==> config.mk <==
export PLATFORM = ihp-sg13g2
export DESIGN_NAME = muldiv_sequencer
export DESIGN_NICKNAME = d
export VERILOG_FILES = /design/src/rtl/muldiv_pkg.sv /design/src/rtl/muldiv_iter_dp.sv /design/src/rtl/muldiv_sequencer.sv
export SDC_FILE = /design/constraint.sdc
export NUM_CORES = 1
export LEC_CHECK = 0
export BUFFER_PORTS_ARGS = -buffer_cell sg13g2_buf_2
export CAP_MARGIN = 0
export CORE_AREA = 20 20 243 468
export DETAILED_ROUTE_END_ITERATION = 10
export DIE_AREA = 0 0 263 488
export MAX_ROUTING_LAYER = Metal4
export PLACE_DENSITY_LB_ADDON = 0.25
export REMOVE_ABC_BUFFERS = 1
export SLEW_MARGIN = 20
export SYNTH_ARGS = -nofsm -noshare
export SYNTH_HDL_FRONTEND = slang
export SYNTH_SLANG_ARGS = --single-unit
==> constraint.sdc <==
create_clock -name clk -period 3 [get_ports clk]
set_input_delay 0.3 -clock clk [delete_from_list [all_inputs] [get_ports clk]]
set_output_delay 0.3 -clock clk [all_outputs]
set_load 0.02 [all_outputs]
==> src/rtl/muldiv_pkg.sv <==
// muldiv_pkg
//   Shared types and constants for the HI/LO multiply/divide sequencer.
//   - state_t : sequencer FSM encoding (IDLE/ITER/FIXUP)
//   - op_t    : latched operation (MULT/MULTU/DIV/DIVU)
//   - XLEN_DEF and the divide-by-zero result constants
//   Optional build macro used by the sequencer: MULDIV_EARLY_TERM_EN.
package muldiv_pkg;

  localparam int XLEN_DEF = 32;

  typedef enum logic [1:0] {
    S_IDLE  = 2'b00,
    S_ITER  = 2'b01,
    S_FIXUP = 2'b10
  } state_t;

  typedef enum logic [1:0] {
    MD_MULT  = 2'b00,
    MD_MULTU = 2'b01,
    MD_DIV   = 2'b10,
    MD_DIVU  = 2'b11
  } op_t;

  // Divide by zero: every quotient bit is this value (all ones); the
  // remainder is the dividend unchanged.
  localparam bit DIV0_QUOT_FILL = 1'b1;

  function automatic logic op_is_div(input op_t op);
    return op[1];
  endfunction

  function automatic logic op_is_signed(input op_t op);
    return ~op[0];
  endfunction

endpackage

==> src/rtl/muldiv_iter_dp.sv <==
// muldiv_iter_dp
//   Iterative datapath for the multiply/divide sequencer. No FSM: the
//   sequencer pulses load once, then step once per iteration, and samples
//   res_hi/res_lo (already sign-corrected) in its FIXUP cycle.
// Ports
//   clk, rst_n     clock, async active-low reset
//   load           capture operands (magnitudes, signs, op)
//   step           perform one shift-add or restoring-subtract iteration
//   op             operation to capture on load
//   rs_val, rt_val operands A/dividend and B/divisor
//   res_hi, res_lo sign-corrected results (upper/remainder, lower/quotient)
//   mplier_empty   multiplier bits left after the current step are all zero
module muldiv_iter_dp
  import muldiv_pkg::*;
#(
  parameter int XLEN = XLEN_DEF
) (
  input  logic            clk,
  input  logic            rst_n,
  input  logic            load,
  input  logic            step,
  input  op_t             op,
  input  logic [XLEN-1:0] rs_val,
  input  logic [XLEN-1:0] rt_val,
  output logic [XLEN-1:0] res_hi,
  output logic [XLEN-1:0] res_lo,
  output logic            mplier_empty
);

  // Register roles:
  //   multiply: acc = product, mcand = shifted multiplicand, mq = multiplier
  //   divide:   acc[XLEN:0] = partial remainder, mcand[XLEN-1:0] = divisor,
  //             mq = dividend bits shifting out / quotient bits shifting in
  logic [2*XLEN-1:0] acc, acc_nxt;
  logic [2*XLEN-1:0] mcand, mcand_nxt;
  logic [XLEN-1:0]   mq, mq_nxt;
  op_t               op_q;
  logic              neg_res;
  logic              neg_rem;
  logic              div0;

  logic              rs_neg, rt_neg;
  logic [XLEN-1:0]   rs_mag, rt_mag;
  logic [XLEN:0]     shifted, diff;

  always_comb begin
    rs_neg = op_is_signed(op) & rs_val[XLEN-1];
    rt_neg = op_is_signed(op) & rt_val[XLEN-1];
    rs_mag = rs_neg ? (~rs_val + 1'b1) : rs_val;
    rt_mag = rt_neg ? (~rt_val + 1'b1) : rt_val;
  end

  always_comb begin
    acc_nxt   = acc;
    mcand_nxt = mcand;
    mq_nxt    = mq;
    shifted   = {acc[XLEN-1:0], mq[XLEN-1]};
    diff      = shifted - {1'b0, mcand[XLEN-1:0]};
    if (op_is_div(op_q)) begin
      // diff[XLEN] set means the trial subtract went negative: restore.
      if (!diff[XLEN]) begin
        acc_nxt = {{(XLEN-1){1'b0}}, diff};
        mq_nxt  = {mq[XLEN-2:0], 1'b1};
      end else begin
        acc_nxt = {{(XLEN-1){1'b0}}, shifted};
        mq_nxt  = {mq[XLEN-2:0], 1'b0};
      end
    end else begin
      // Multiplicand shifts left instead of the product shifting right, so
      // acc is the exact product as soon as the multiplier runs out of ones.
      acc_nxt   = acc + (mq[0] ? mcand : '0);
      mcand_nxt = {mcand[2*XLEN-2:0], 1'b0};
      mq_nxt    = {1'b0, mq[XLEN-1:1]};
    end
  end

  always_ff @(posedge clk or negedge rst_n) begin
    if (!rst_n) begin
      acc     <= '0;
      mcand   <= '0;
      mq      <= '0;
      op_q    <= MD_MULT;
      neg_res <= 1'b0;
      neg_rem <= 1'b0;
      div0    <= 1'b0;
    end else if (load) begin
      acc     <= '0;
      op_q    <= op;
      neg_res <= rs_neg ^ rt_neg;
      neg_rem <= rs_neg;
      div0    <= op_is_div(op) && (rt_val == '0);
      if (op_is_div(op)) begin
        mcand <= {{XLEN{1'b0}}, rt_mag};
        mq    <= rs_mag;
      end else begin
        mcand <= {{XLEN{1'b0}}, rs_mag};
        mq    <= rt_mag;
      end
    end else if (step) begin
      acc   <= acc_nxt;
      mcand <= mcand_nxt;
      mq    <= mq_nxt;
    end
  end

  logic [2*XLEN-1:0] prod;
  logic [XLEN-1:0]   quot, rem;

  always_comb begin
    prod = neg_res ? (~acc + 1'b1) : acc;
    rem  = neg_rem ? (~acc[XLEN-1:0] + 1'b1) : acc[XLEN-1:0];
    if (div0)
      quot = {XLEN{DIV0_QUOT_FILL}};
    else
      quot = neg_res ? (~mq + 1'b1) : mq;
    if (op_is_div(op_q)) begin
      res_hi = rem;
      res_lo = quot;
    end else begin
      res_hi = prod[2*XLEN-1:XLEN];
      res_lo = prod[XLEN-1:0];
    end
  end

  assign mplier_empty = (mq[XLEN-1:1] == '0);

endmodule

==> src/rtl/muldiv_sequencer.sv <==
// muldiv_sequencer
//   Multi-cycle MULT/MULTU/DIV/DIVU sequencer and owner of the HI/LO
//   registers. Stalls the core while an operation is in flight and a
//   HI/LO access or a new multiply/divide is requested.
//   Build macro: MULDIV_EARLY_TERM_EN -- multiply leaves ITER once the
//   remaining multiplier bits are zero (results unchanged).
// Ports
//   clk, rst_n                 clock, async active-low reset
//   mult_en, div_en            issue MULT*/DIV* (mult_en wins if both)
//   unsigned_instr             1 = MULTU/DIVU
//   hi_write, lo_write         MTHI/MTLO (only when no mult/div issue)
//   hi_read, lo_read           MFHI/MFLO in decode
//   rs_val, rt_val             operands / MTHI-MTLO data
//   hi, lo                     architectural HI/LO
//   busy                       operation in flight
//   stall                      freeze PC and decode this cycle
//   done                       one-cycle pulse in FIXUP
//
// state | meaning
// IDLE  | no op in flight; accepts issue and MTHI/MTLO
// ITER  | one multiply/divide bit per cycle; HI/LO hold old values
// FIXUP | sign correction; HI/LO written at the end of this cycle
module muldiv_sequencer
  import muldiv_pkg::*;
#(
  parameter int XLEN = XLEN_DEF
) (
  input  logic            clk,
  input  logic            rst_n,
  input  logic            mult_en,
  input  logic            div_en,
  input  logic            unsigned_instr,
  input  logic            hi_write,
  input  logic            lo_write,
  input  logic            hi_read,
  input  logic            lo_read,
  input  logic [XLEN-1:0] rs_val,
  input  logic [XLEN-1:0] rt_val,
  output logic [XLEN-1:0] hi,
  output logic [XLEN-1:0] lo,
  output logic            busy,
  output logic            stall,
  output logic            done
);

  localparam int CW = $clog2(XLEN) + 1;
  localparam logic [CW-1:0] COUNT_LAST = CW'(XLEN - 1);

`ifdef MULDIV_EARLY_TERM_EN
  localparam bit EARLY_TERM = 1'b1;
`else
  localparam bit EARLY_TERM = 1'b0;
`endif

  state_t          state;
  op_t             op_q;
  op_t             op_sel;
  logic [CW-1:0]   count;
  logic            load;
  logic            step;
  logic            iter_exit;
  logic [XLEN-1:0] res_hi, res_lo;
  logic            mplier_empty;

  always_comb begin
    op_sel = MD_MULT;
    if (mult_en)
      op_sel = unsigned_instr ? MD_MULTU : MD_MULT;
    else
      op_sel = unsigned_instr ? MD_DIVU : MD_DIV;
  end

  assign load = (state == S_IDLE) && (mult_en || div_en);
  assign step = (state == S_ITER);

  // EARLY_TERM is a build-time constant; with it clear only the count matters.
  assign iter_exit = (count == COUNT_LAST) ||
                     (EARLY_TERM && !op_is_div(op_q) && mplier_empty);

  assign stall = busy & (mult_en | div_en | hi_read | lo_read | hi_write | lo_write);

  muldiv_iter_dp #(.XLEN(XLEN)) u_dp (
    .clk          (clk),
    .rst_n        (rst_n),
    .load         (load),
    .step         (step),
    .op           (op_sel),
    .rs_val       (rs_val),
    .rt_val       (rt_val),
    .res_hi       (res_hi),
    .res_lo       (res_lo),
    .mplier_empty (mplier_empty)
  );

  always_ff @(posedge clk or negedge rst_n) begin
    if (!rst_n) begin
      state <= S_IDLE;
      op_q  <= MD_MULT;
      count <= '0;
      hi    <= '0;
      lo    <= '0;
      busy  <= 1'b0;
      done  <= 1'b0;
    end else begin
      case (state)
        S_IDLE: begin
          done <= 1'b0;
          if (load) begin
            op_q  <= op_sel;
            count <= '0;
            busy  <= 1'b1;
            state <= S_ITER;
          end else begin
            if (hi_write) hi <= rs_val;
            if (lo_write) lo <= rs_val;
          end
        end
        S_ITER: begin
          count <= count + 1'b1;
          if (iter_exit) begin
            done  <= 1'b1;
            state <= S_FIXUP;
          end
        end
        S_FIXUP: begin
          hi    <= res_hi;
          lo    <= res_lo;
          done  <= 1'b0;
          busy  <= 1'b0;
          state <= S_IDLE;
        end
        default: begin
          done  <= 1'b0;
          busy  <= 1'b0;
          state <= S_IDLE;
        end
      endcase
    end
  end

endmodule
==> flow_summary.json, run 1 <==
{
  "run_status": "finished clean",
  "syn-cell-area_um2": 44350,
  "wl_per_cell_um": 35.29,
  "area_growth_pct": 5.866,
  "drv_fanout": 0,
  "max_stage_delay_ps": 280,
  "cts_root_buf": "buf_16",
  "fillers": 6301,
  "hold_viol_final": 0,
  "irDropWorstVdd_uv": 18940,
  "overflow": 0,
  "tap_cells": 0,
  "gr-usage-all-layers_pct": 18.81,
  "synth_ff_type": "dfrbpq_1",
  "grt_pass1_wl_um": 193700,
  "fin_skew_ps": 11.44,
  "max_slew_margin_pct": 72.09,
  "worstPathRequired_ps": 3160,
  "crit_path_end_kind": "flip-flop",
  "p_leak_uw": 3.377,
  "drt-total-wl_um": 135800,
  "cts_inserted_buffers": 39,
  "synth_seq_cells": 238,
  "rows": 117,
  "finalNonFillerCells": 3848,
  "synth_top_area_cell": "dfrbpq_1",
  "wl_metal2_um": 66950,
  "finalCritPeriodShare_pct": 94.99,
  "die_y_um": 488,
  "place_hpwl_um": 113500,
  "grt_pass1_vias": 24420,
  "synth_cells": 3676,
  "wl_metal3_um": 45800,
  "synth-simple-area-share_pct": 25.91,
  "arrival_ps": 3010,
  "power_density_nw_per_um2": 452.4,
  "max-cap-violations": 0,
  "clk_pin_slew_ps": 30,
  "viasPerCell": 7.167,
  "final_util_pct": 47.67,
  "synth_mux_area_share_pct": 1.964,
  "via_count": 27580,
  "yosysMostFrequentCell": "o21ai_1",
  "insertion_delay_ps": 280,
  "drive_gt1_share_pct": 6.237,
  "die_area_um2": 128300,
  "crit_chain": "nand2b_1 > a21oi_1 > nor4_1 > a221oi_1 > buf_1 > o21ai_1 > buf_2 > nand4_1 > a221oi_1 > o21ai_1 > a221oi_1 > nor4_2 > buf_4 > buf_2 > nor2_1 > xnor2_1 > a21o_1",
  "antenna_found_initial": 1,
  "htree_levels": 3,
  "min_period_ps": 2850,
  "finalMaxSlewViolations": 0,
  "gp_routability_congestion": 0.7446,
  "cts_resized": 0,
  "insertedDiodeCount": 0,
  "clockBufferDepth": 3,
  "setup_ws_ps": 150.2,
  "dr.pass1.iters": 5,
  "postSynthAreaPerCell_um2": 12.07,
  "min_path_type": "reg2reg",
  "netlist_top_cells_count": "458 x o21ai_1, 383 x nand2_1, 376 x buf_1, 331 x nor2_1, 330 x a21oi_1",
  "drc": 0,
  "synth_xor_area_share_pct": 11.10,
  "ys_top_cells_by_area": "dfrbpq_1 26%, o21ai_1 9.4%, xnor2_1 8.1%, a21oi_1 6.8%, nand2_1 6.3%",
  "wl_metal4_um": 23050,
  "critPathSlowestCell": "dfrbpq_1",
  "numPortBuffers": 139,
  "worst_path_most_repeated_cell": "a221oi_1",
  "post-place-ws_ps": 187.9,
  "cts_tree": "done",
  "synth_comb_area_leader": "simple AND/OR/NAND/NOR gates",
  "dr.first_iter.drc_count": 2893,
  "final_nets": 3920,
  "die_w_um": 263,
  "grt_max_degree": 9,
  "crit_fanout": 8,
  "critPathKind": "reg2reg",
  "clock-sinks": 238,
  "setup_viol": 0,
  "synth_compound_area_share_pct": 23.49,
  "ys_types": 39,
  "synth_top_area_share_pct": 26.29,
  "fmax_mhz": 350.9,
  "worst_pin_slew_ps": 699.9,
  "yosys_warnings": 1,
  "yosysSeqAreaShare_pct": 26.29,
  "core-area_um2": 98500,
  "place_inst": 3799,
  "ant_nets": 0,
  "start_util_pct": 45.03,
  "startpoint_type": "flip-flop",
  "ios": 140
}
## path summary, 6_finish.rpt
kind	from	endpoint	slack, ps	cells after the start
hold / removal	count[5]	state[1]	280	1
setup / recovery	u_dp.acc[2]	u_dp.acc[16]	150	17
hold reg to reg	count[5]	state[1]	280	1
min in group asynchronous	rst_n	u_dp.mcand[49]	350	1
setup reg to reg	u_dp.acc[2]	u_dp.acc[16]	150	17
max in group asynchronous	rst_n	u_dp.mq[8]	1840	4
## worst max-delay path: cells and delay by family (launching register included)
family	cells	cell delay (ps)
buffers and inverters	4	500
DFF	1	280
and+or+nand+nor	5	680
xor gates and xnor gates	1	100
AOI/OAI and AO/OA	7	1160
## metrics by stage
stage	area (um^2)	setup TNS [ps]	hold slack, ps	total power [uW]
6_report	46950	0	276.5	21240
5_1_grt	46950	-58.60	229.4	22490
4_1_cts	46900	0	213.8	21070
3_5_place_dp	45040	0	274.7	17950
3_3_place_gp	45040	0	269.9	17900
2_1_floorplan	40260	-100660	251.6	13710
## timing repair
action                                  4_1_cts  5_1_grt
endpoints found under the setup margin        0       27
setup buffers                                 0        7
hold buffers                                  0        0
## per-layer routing
metal	global-route usage (%)	part of all wire, %	vias up
Metal1	-	-	12860
Metal2	37.60	49	12740
Metal3	15.58	34	1974
Metal4	4.095	17	0
Metal5	-	0	-
## layout by cell type, fill, tap and decap left out, types with 34 or more instances in the layout
| master | count |
|---|---|
| a21o_1 | 54 |
| a21oi_1 | 330 |
| a221oi_1 | 58 |
| a22oi_1 | 155 |
| and2_1 | 88 |
| and3_1 | 34 |
| buf_1 | 445 |
| buf_16 | 41 |
| buf_2 | 160 |
| dfrbpq_1 | 238 |
| inv_1 | 160 |
| mux2_1 | 48 |
| nand2_1 | 383 |
| nand2b_1 | 61 |
| nand3_1 | 81 |
| nor2_1 | 331 |
| nor2b_1 | 105 |
| nor3_1 | 85 |
| o21ai_1 | 458 |
| or2_1 | 57 |
| xnor2_1 | 249 |
| xor2_1 | 90 |
## layout make-up
| type | count | area [um^2] | share of cell area (%) |
|---|---|---|---|
| multi-input combinational | 2791 | 27700 | 59.00 |
| clock buffer | 41 | 1860 | 3.961 |
| clock inverter | 1 | 7.258 | 0.01546 |
| sequential | 238 | 11660 | 24.83 |
| timing repair buffer | 613 | 4824 | 10.27 |
| inverter | 164 | 899.9 | 1.917 |
## kinds of logic (layout without fill, tap and decap cells)
kind of cell    after synthesis  count (layout)
compound gates             1059            1059
xor+xnor                    339             339
buf+inv                     647             819
flops                       238             238
mux                          48              48
simple gates               1345            1345
## sequential cells by signal (all words and copies together) (netlist names), 2 cells and up
register,flops
u_dp.acc,64
u_dp.mcand,64
hi,32
lo,32
u_dp.mq,32
count,6
state,2
## where the power goes
part           internal (uW)  switching [uW]
Clock                   1990            1100
Sequential              6000             976
Combinational           4000            7170
(Power assumes the default switching activity.)
==> run 2, diff against run 1 <==
- BUFFER_PORTS_ARGS: -buffer_cell sg13g2_buf_2 -> -buffer_cell sg13g2_buf_4
- HOLD_SLACK_MARGIN: not set -> 0.12
==> run 2 against run 1 <==
Worst hold slack worse by 20 ps. Die area stayed put. Flip-flop and latch count is the same. Clock skew down 1.7 ps. First-iteration DRC count up 5.7%. Power up 2.4%. Sequential share of layout area down 0.56 points. Combinational power is 4% higher. Register-to-register slack about the same. Critical path depth unchanged. Sequential power is 0.9% higher. Final cell count grew 0.83%. Critical endpoint is now u_dp.acc[17].
==> flow_summary.json, run 2 (synthesized netlist as in run 1, its figures left out) <==
{
  "run_status": "finished clean",
  "path_buf_inv": 4,
  "min_period_ps": 2838,
  "clk_pin_slew_ps": 30,
  "worst_pin_slew_ps": 639.0,
  "cts_root_buf": "buf_16",
  "setup_ws_ps": 161.8,
  "worst_path_most_repeated_cell": "o21ai_1",
  "setup_viol": 0,
  "ios": 140,
  "p_leak_uw": 3.319,
  "overflow": 0,
  "numPortBuffers": 139,
  "crit_chain": "nor2b_2 > o21ai_1 > buf_2 > o21ai_1 > a221oi_1 > o21ai_1 > buf_1 > and4_1 > o21ai_1 > a21oi_1 > nor3_1 > nor4_2 > buf_8 > buf_1 > nor2_1 > xnor2_1 > o21ai_1",
  "clock-sinks": 238,
  "hold_viol_final": 0,
  "tns_ps": 0,
  "cts_inserted_buffers": 39,
  "grt_setup_unrepaired": "true",
  "final_cell_mix": "461 x buf_1, 458 x o21ai_1, 383 x nand2_1",
  "dr.pass1.iters": 5,
  "drv_fanout": 0,
  "r2r_start": "u_dp.acc[0]",
  "clockBufferDepth": 3,
  "worstHoldStart": "rt_val[30]",
  "drt-total-wl_um": 139500,
  "ant_nets": 0,
  "start_util_pct": 45.03,
  "viasPerCell": 7.223,
  "worstHoldEndpoint": "u_dp.div0",
  "final_util_pct": 48.78,
  "min_path_cells": 3,
  "final_common_cell": "buf_1",
  "fin_skew_ps": 9.711,
  "dr.first_iter.drc_count": 3058,
  "reg2reg_slack_ps": 160,
  "drc": 0,
  "fillers": 6271,
  "crit_cells": 17,
  "power_density_nw_per_um2": 452.7,
  "finalCritPeriodShare_pct": 94.61,
  "irDropWorstVdd_uv": 22410,
  "antenna_found_initial": 0,
  "min_path_type": "in2reg",
  "die_w_um": 263,
  "crit_path_end_kind": "flip-flop",
  "place_hpwl_um": 116900,
  "tap_cells": 0,
  "die_y_um": 488,
  "max_slew_margin_pct": 74.52,
  "crit_fanout": 8,
  "max_stage_delay_ps": 240,
  "post-place-ws_ps": 147.2,
  "critPathSlowestCell": "dfrbpq_1",
  "via_count": 28030,
  "arrival_ps": 2970,
  "reg2reg_depth": 17,
  "core-area_um2": 98500,
  "finalMaxSlewViolations": 0,
  "critPathKind": "reg2reg",
  "grt_pass1_wl_um": 198100,
  "final_nets": 3952,
  "rows": 117,
  "drive_gt1_share_pct": 6.675,
  "gr-usage-all-layers_pct": 19.32,
  "area_growth_pct": 8.321,
  "grt_pass1_vias": 24310,
  "worstPathRequired_ps": 3140,
  "htree_levels": 3,
  "power.total_uw": 21750,
  "wl_per_cell_um": 35.96,
  "insertedDiodeCount": 0,
  "crit_family": "compound AO/OA/AOI/OAI gates",
  "reg.largest.list": "u_dp.acc x64, u_dp.mcand x64",
  "grt_max_degree": 9,
  "insertion_delay_ps": 280,
  "r2r-end": "u_dp.acc[17]",
  "startpoint_type": "flip-flop",
  "cts_tree": "done",
  "gp_routability_congestion": 0.7462,
  "max-cap-violations": 0,
  "fmax_mhz": 352.3,
  "die_area_um2": 128300
}
run 2: changes by cell type in the layout (fill, tap and decap cells not counted), sizes merged:
cell | before | now
buf | 654 | 686
run 2: worst max-delay path by stage:
stage	slack (ps)	end	start
after floorplan	-1890	u_dp.acc[61]	u_dp.mq[0]
after global placement	170	u_dp.mq[31]	rt_val[0]
after detailed placement	150	u_dp.mq[31]	rt_val[0]
after CTS	140	u_dp.acc[22]	u_dp.acc[0]
after global routing	-30	u_dp.acc[62]	u_dp.acc[0]
final	160	u_dp.acc[17]	u_dp.acc[0]
run 2: area by class of cell:
class,instances,area (um^2),share of cell area [%]
Sequential cell,238,11660,24.27
Multi-Input combinational cell,2791,27730,57.71
Inverter,164,899.9,1.873
Clock buffer,41,1860,3.871
Timing Repair Buffer,645,5891,12.26
Clock inverter,1,7.258,0.01511
run 2: per-layer routing:
layer	part of all wire, %	wire length [um]	track usage (%)
Metal2	49	68470	38.94
Metal3	33	46380	15.63
Metal4	18	24680	4.374
Metal5	0	0	-
run 2: repair_timing:
| action | 4_1_cts | 5_1_grt |
|---|---|---|
| hold buffers | 0 | 0 |
| setup endpoints to repair | 0 | 21 |
| setup buffers | 0 | 5 |
| gates resized for setup | 0 | 5 |
run 2: through the flow:
| stage | instance area [um^2] | hold slack, ps | std cells |
|---|---|---|---|
| after floorplan | 40260 | 251.6 | 3193 |
| after global placement | 46110 | 266.2 | 3833 |
| after detailed placement | 46110 | 268.8 | 3833 |
| after CTS | 47970 | 198.7 | 3875 |
| after global routing | 48040 | 198.9 | 3880 |
| final | 48040 | 256.7 | 3880 |
run 2: report_power, final:
part           switching, uW  internal, uW  total, uW
clock network           1090          1990       3080
logic                   7320          4320      11600
registers               1030          6000       7030
total                   9440         12300      21800
run 2: worst reg2reg max path: stages (launching register included):
cell and delay, ps:
dfrbpq_1 240, nor2b_2 150, o21ai_1 70, buf_2 90, o21ai_1 160, a221oi_1 220
o21ai_1 210, buf_1 160, and4_1 210, o21ai_1 80, a21oi_1 180, nor3_1 110
nor4_2 230, buf_8 170, buf_1 150, nor2_1 70, xnor2_1 90, o21ai_1 100
==> run 3, diff against run 2 <==
- ABC_AREA: not set -> 1
- BUFFER_PORTS_ARGS: -buffer_cell sg13g2_buf_4 -> -buffer_cell sg13g2_buf_2
- CORE_AREA: 20 20 243 468 -> 20 20 226 434
- DIE_AREA: 0 0 263 488 -> 0 0 246 454
- GPL_TIMING_DRIVEN: not set -> 0
==> run 3 against run 2 <==
The run now ends with setup timing unresolved. First-iteration DRC count up 16%. Non-clock buffer count up 365. Combinational power about the same. Sequential share of layout area up 1.1 points. Die area down 13%. Largest cell class unchanged. Synthesized area down 15%. Via count up 0.32%. Clock power up 1%. Final cell count up 2.5%. Power down 1.4%. Flip-flop and latch count unchanged. Utilization up 6.1 points.
==> flow_summary.json, run 3 <==
{
  "netlist_top_cells_count": "437 x nand2_1, 427 x inv_1, 404 x a21oi_1, 301 x nor2_1, 296 x o21ai_1",
  "gp_routability_congestion": 0.6522,
  "max_stage_delay_ps": 200,
  "critPathSlowestCell": "dfrbpq_2",
  "crit_fanout": 4,
  "ys_top_cells_by_area": "dfrbpq_1 31%, a21oi_1 9.7%, nand2_1 8.4%, o21ai_1 7.1%, inv_1 6.2%",
  "setup_ws_ps": -1424,
  "p_leak_uw": 2.617,
  "yosysMostFrequentCell": "nand2_1",
  "final_nets": 4050,
  "clk_pin_slew_ps": 30,
  "final_common_cell": "buf_1",
  "finalMaxSlewViolations": 0,
  "ios": 140,
  "fmax_mhz": 226.0,
  "rows": 108,
  "power_density_nw_per_um2": 465.9,
  "viasPerCell": 7.068,
  "yosys_warnings": 1,
  "die_w_um": 246,
  "synth-simple-area-share_pct": 24.80,
  "reg2reg_slack_ps": -1420,
  "htree_levels": 3,
  "overflow": 0,
  "syn-cell-area_um2": 37770,
  "insertion_delay_ps": 270,
  "worstPathRequired_ps": 3130,
  "dr.first_iter.drc_count": 3554,
  "drc": 0,
  "synth_cells": 3201,
  "cts_inserted_buffers": 39,
  "worstHoldEndpoint": "lo[8]",
  "fin_skew_ps": 9.440,
  "finalNonFillerCells": 3978,
  "crit_path_end_kind": "flip-flop",
  "synth_top_area_share_pct": 30.87,
  "grt_pass1_wl_um": 198500,
  "run_status": "finished with violations",
  "yosysSeqAreaShare_pct": 30.87,
  "critPathLaunch": "u_dp.mq[0]",
  "die_y_um": 454,
  "violations": "setup timing",
  "place_hpwl_um": 95950,
  "synth_mux_area_share_pct": 0,
  "r2r-end": "u_dp.acc[11]",
  "synth_top_area_cell": "dfrbpq_1",
  "worstHoldStart": "rs_val[8]",
  "hold_viol_final": 0,
  "clock-sinks": 238,
  "start_util_pct": 45.04,
  "worst_path_most_repeated_cell": "buf_1",
  "drv_fanout": 0,
  "stdcell_area_um2": 46010,
  "irDropWorstVdd_uv": 10010,
  "synth_ff_type": "dfrbpq_1",
  "reg2reg_depth": 53,
  "core-area_um2": 83870,
  "wl_per_cell_um": 34.40,
  "max_slew_margin_pct": 84.28,
  "insertedDiodeCount": 0,
  "critPathKind": "reg2reg",
  "ys_types": 34,
  "p_seq_share_pct": 30.6,
  "switching_share_pct": 43.29,
  "postSynthAreaPerCell_um2": 11.80,
  "die_area_um2": 111700,
  "tap_cells": 0,
  "min_period_ps": 4424,
  "synth_comb_area_leader": "simple AND/OR/NAND/NOR gates",
  "final_cell_mix": "770 x buf_1, 413 x inv_1, 380 x a21oi_1",
  "p_clk_share_pct": 14.5,
  "dr.pass1.iters": 5,
  "grt_setup_unrepaired": "true",
  "synth_seq_cells": 238,
  "reg.largest.list": "u_dp.acc x64, u_dp.mcand x64",
  "internal-power_uw": 12150,
  "area_growth_pct": 21.82,
  "gr-usage-all-layers_pct": 21.87,
  "grt_max_degree": 9,
  "place_area_um2": 38370,
  "place_inst": 3361,
  "antenna_found_initial": 1,
  "via_count": 28120,
  "ctsHoldBuffers": 0,
  "setup_viol": 150,
  "power_switching_uw": 9280,
  "ant_nets": 0,
  "grt_pass1_vias": 25200,
  "synth_xor_area_share_pct": 5.458,
  "drt-total-wl_um": 136800,
  "min_path_cells": 3,
  "synth_compound_area_share_pct": 24.69,
  "drive_gt1_share_pct": 14.03,
  "power.total_uw": 21440,
  "finalCritPeriodShare_pct": 147.5,
  "cts_root_buf": "buf_16",
  "startpoint_type": "flip-flop",
  "r2r_start": "u_dp.mq[0]",
  "clockBufferDepth": 3,
  "post-place-ws_ps": -3194,
  "cts_tree": "done",
  "worst_pin_slew_ps": 394.2,
  "min_path_type": "in2reg",
  "max-cap-violations": 0,
  "numPortBuffers": 139,
  "arrival_ps": 4560,
  "p_comb_share_pct": 54.8
}
==> run 3: cell types whose count changed in the layout (fill, tap and decap cells not counted), moves of 135 or more <==
cell | previous run | this run
buf_1 | 461 | 770
o21ai_1 | 458 | 296
buf_4 | 145 | 8
buf_2 | 33 | 203
xnor2_1 | 249 | 114
nand2_2 | 0 | 139
inv_1 | 160 | 413
==> run 3: through the flow <==
step | utilization, % | TNS, ps | hold WS (ps)
global placement | 43.18 | -1105650 | 275.7
floorplan | - | -193400 | 267.1
CTS | 54.55 | -93320 | 201.2
global route | 54.86 | -135050 | 207.7
detailed placement | 45.74 | -265080 | 284.9
finish | 54.86 | -103670 | 261.5
==> run 3: power by group through the flow <==
| stage | clock network, uW | registers [uW] | logic (uW) |
|---|---|---|---|
| 2_1_floorplan | 0 | 6610 | 5480 |
| 3_3_place_gp | 0 | 6880 | 7890 |
| 3_5_place_dp | 0 | 6540 | 8630 |
| 4_1_cts | 3080 | 6520 | 10400 |
| 5_1_grt | 3210 | 6640 | 12600 |
| 6_report | 3120 | 6570 | 11800 |
==> run 3: worst max path at each step <==
stage / endpoint / slack (ps) / cells after the start
detailed placement: hi[29] / -3190 / 31
finish: u_dp.acc[11] / -1420 / 53
global placement: u_dp.mcand[18] / -6870 / 6
global route: hi[30] / -1650 / 39
CTS: hi[30] / -1440 / 37
floorplan: u_dp.mcand[3] / -2110 / 6
==> run 3: area by class of cell <==
type,instances,area (um^2)
fill,4842,37860
multi-input combinational,2238,21570
sequential,238,11670
timing repair buffer,1010,8317
inverter,450,2586
clock buffer,41,1860
clock inverter,1,7.258
==> run 3: worst max-delay path: cells and delay by family, from the launching register on <==
family | cells | cell delay [ps]
AOI/OAI and AO/OA | 3 | 220
xor gates and xnor gates | 1 | 130
buffers and inverters | 36 | 2570
DFF | 1 | 200
and+or+nand+nor | 13 | 1130
==> run 3: layer usage <==
metal | up-vias | wire length [um] | global-route usage [%]
Metal1 | 12340 | - | -
Metal2 | 12840 | 59470 | 40.37
Metal3 | 2944 | 52110 | 21.00
Metal4 | 0 | 25260 | 4.489
Metal5 | - | 0 | -
==> run 3: logic make-up (layout without fill, tap and decap cells) <==
family,count (synthesis),in the layout
xor+xnor,142,142
flops,238,238
simple gates,1152,1152
compound gates,944,944
buf+inv,725,1502
==> run 3: timing repair <==
item,CTS,global route
gates cloned,0,0
gates resized for setup,244,127
setup buffers,634,51
setup endpoints to repair,190,169
pin swaps,58,65
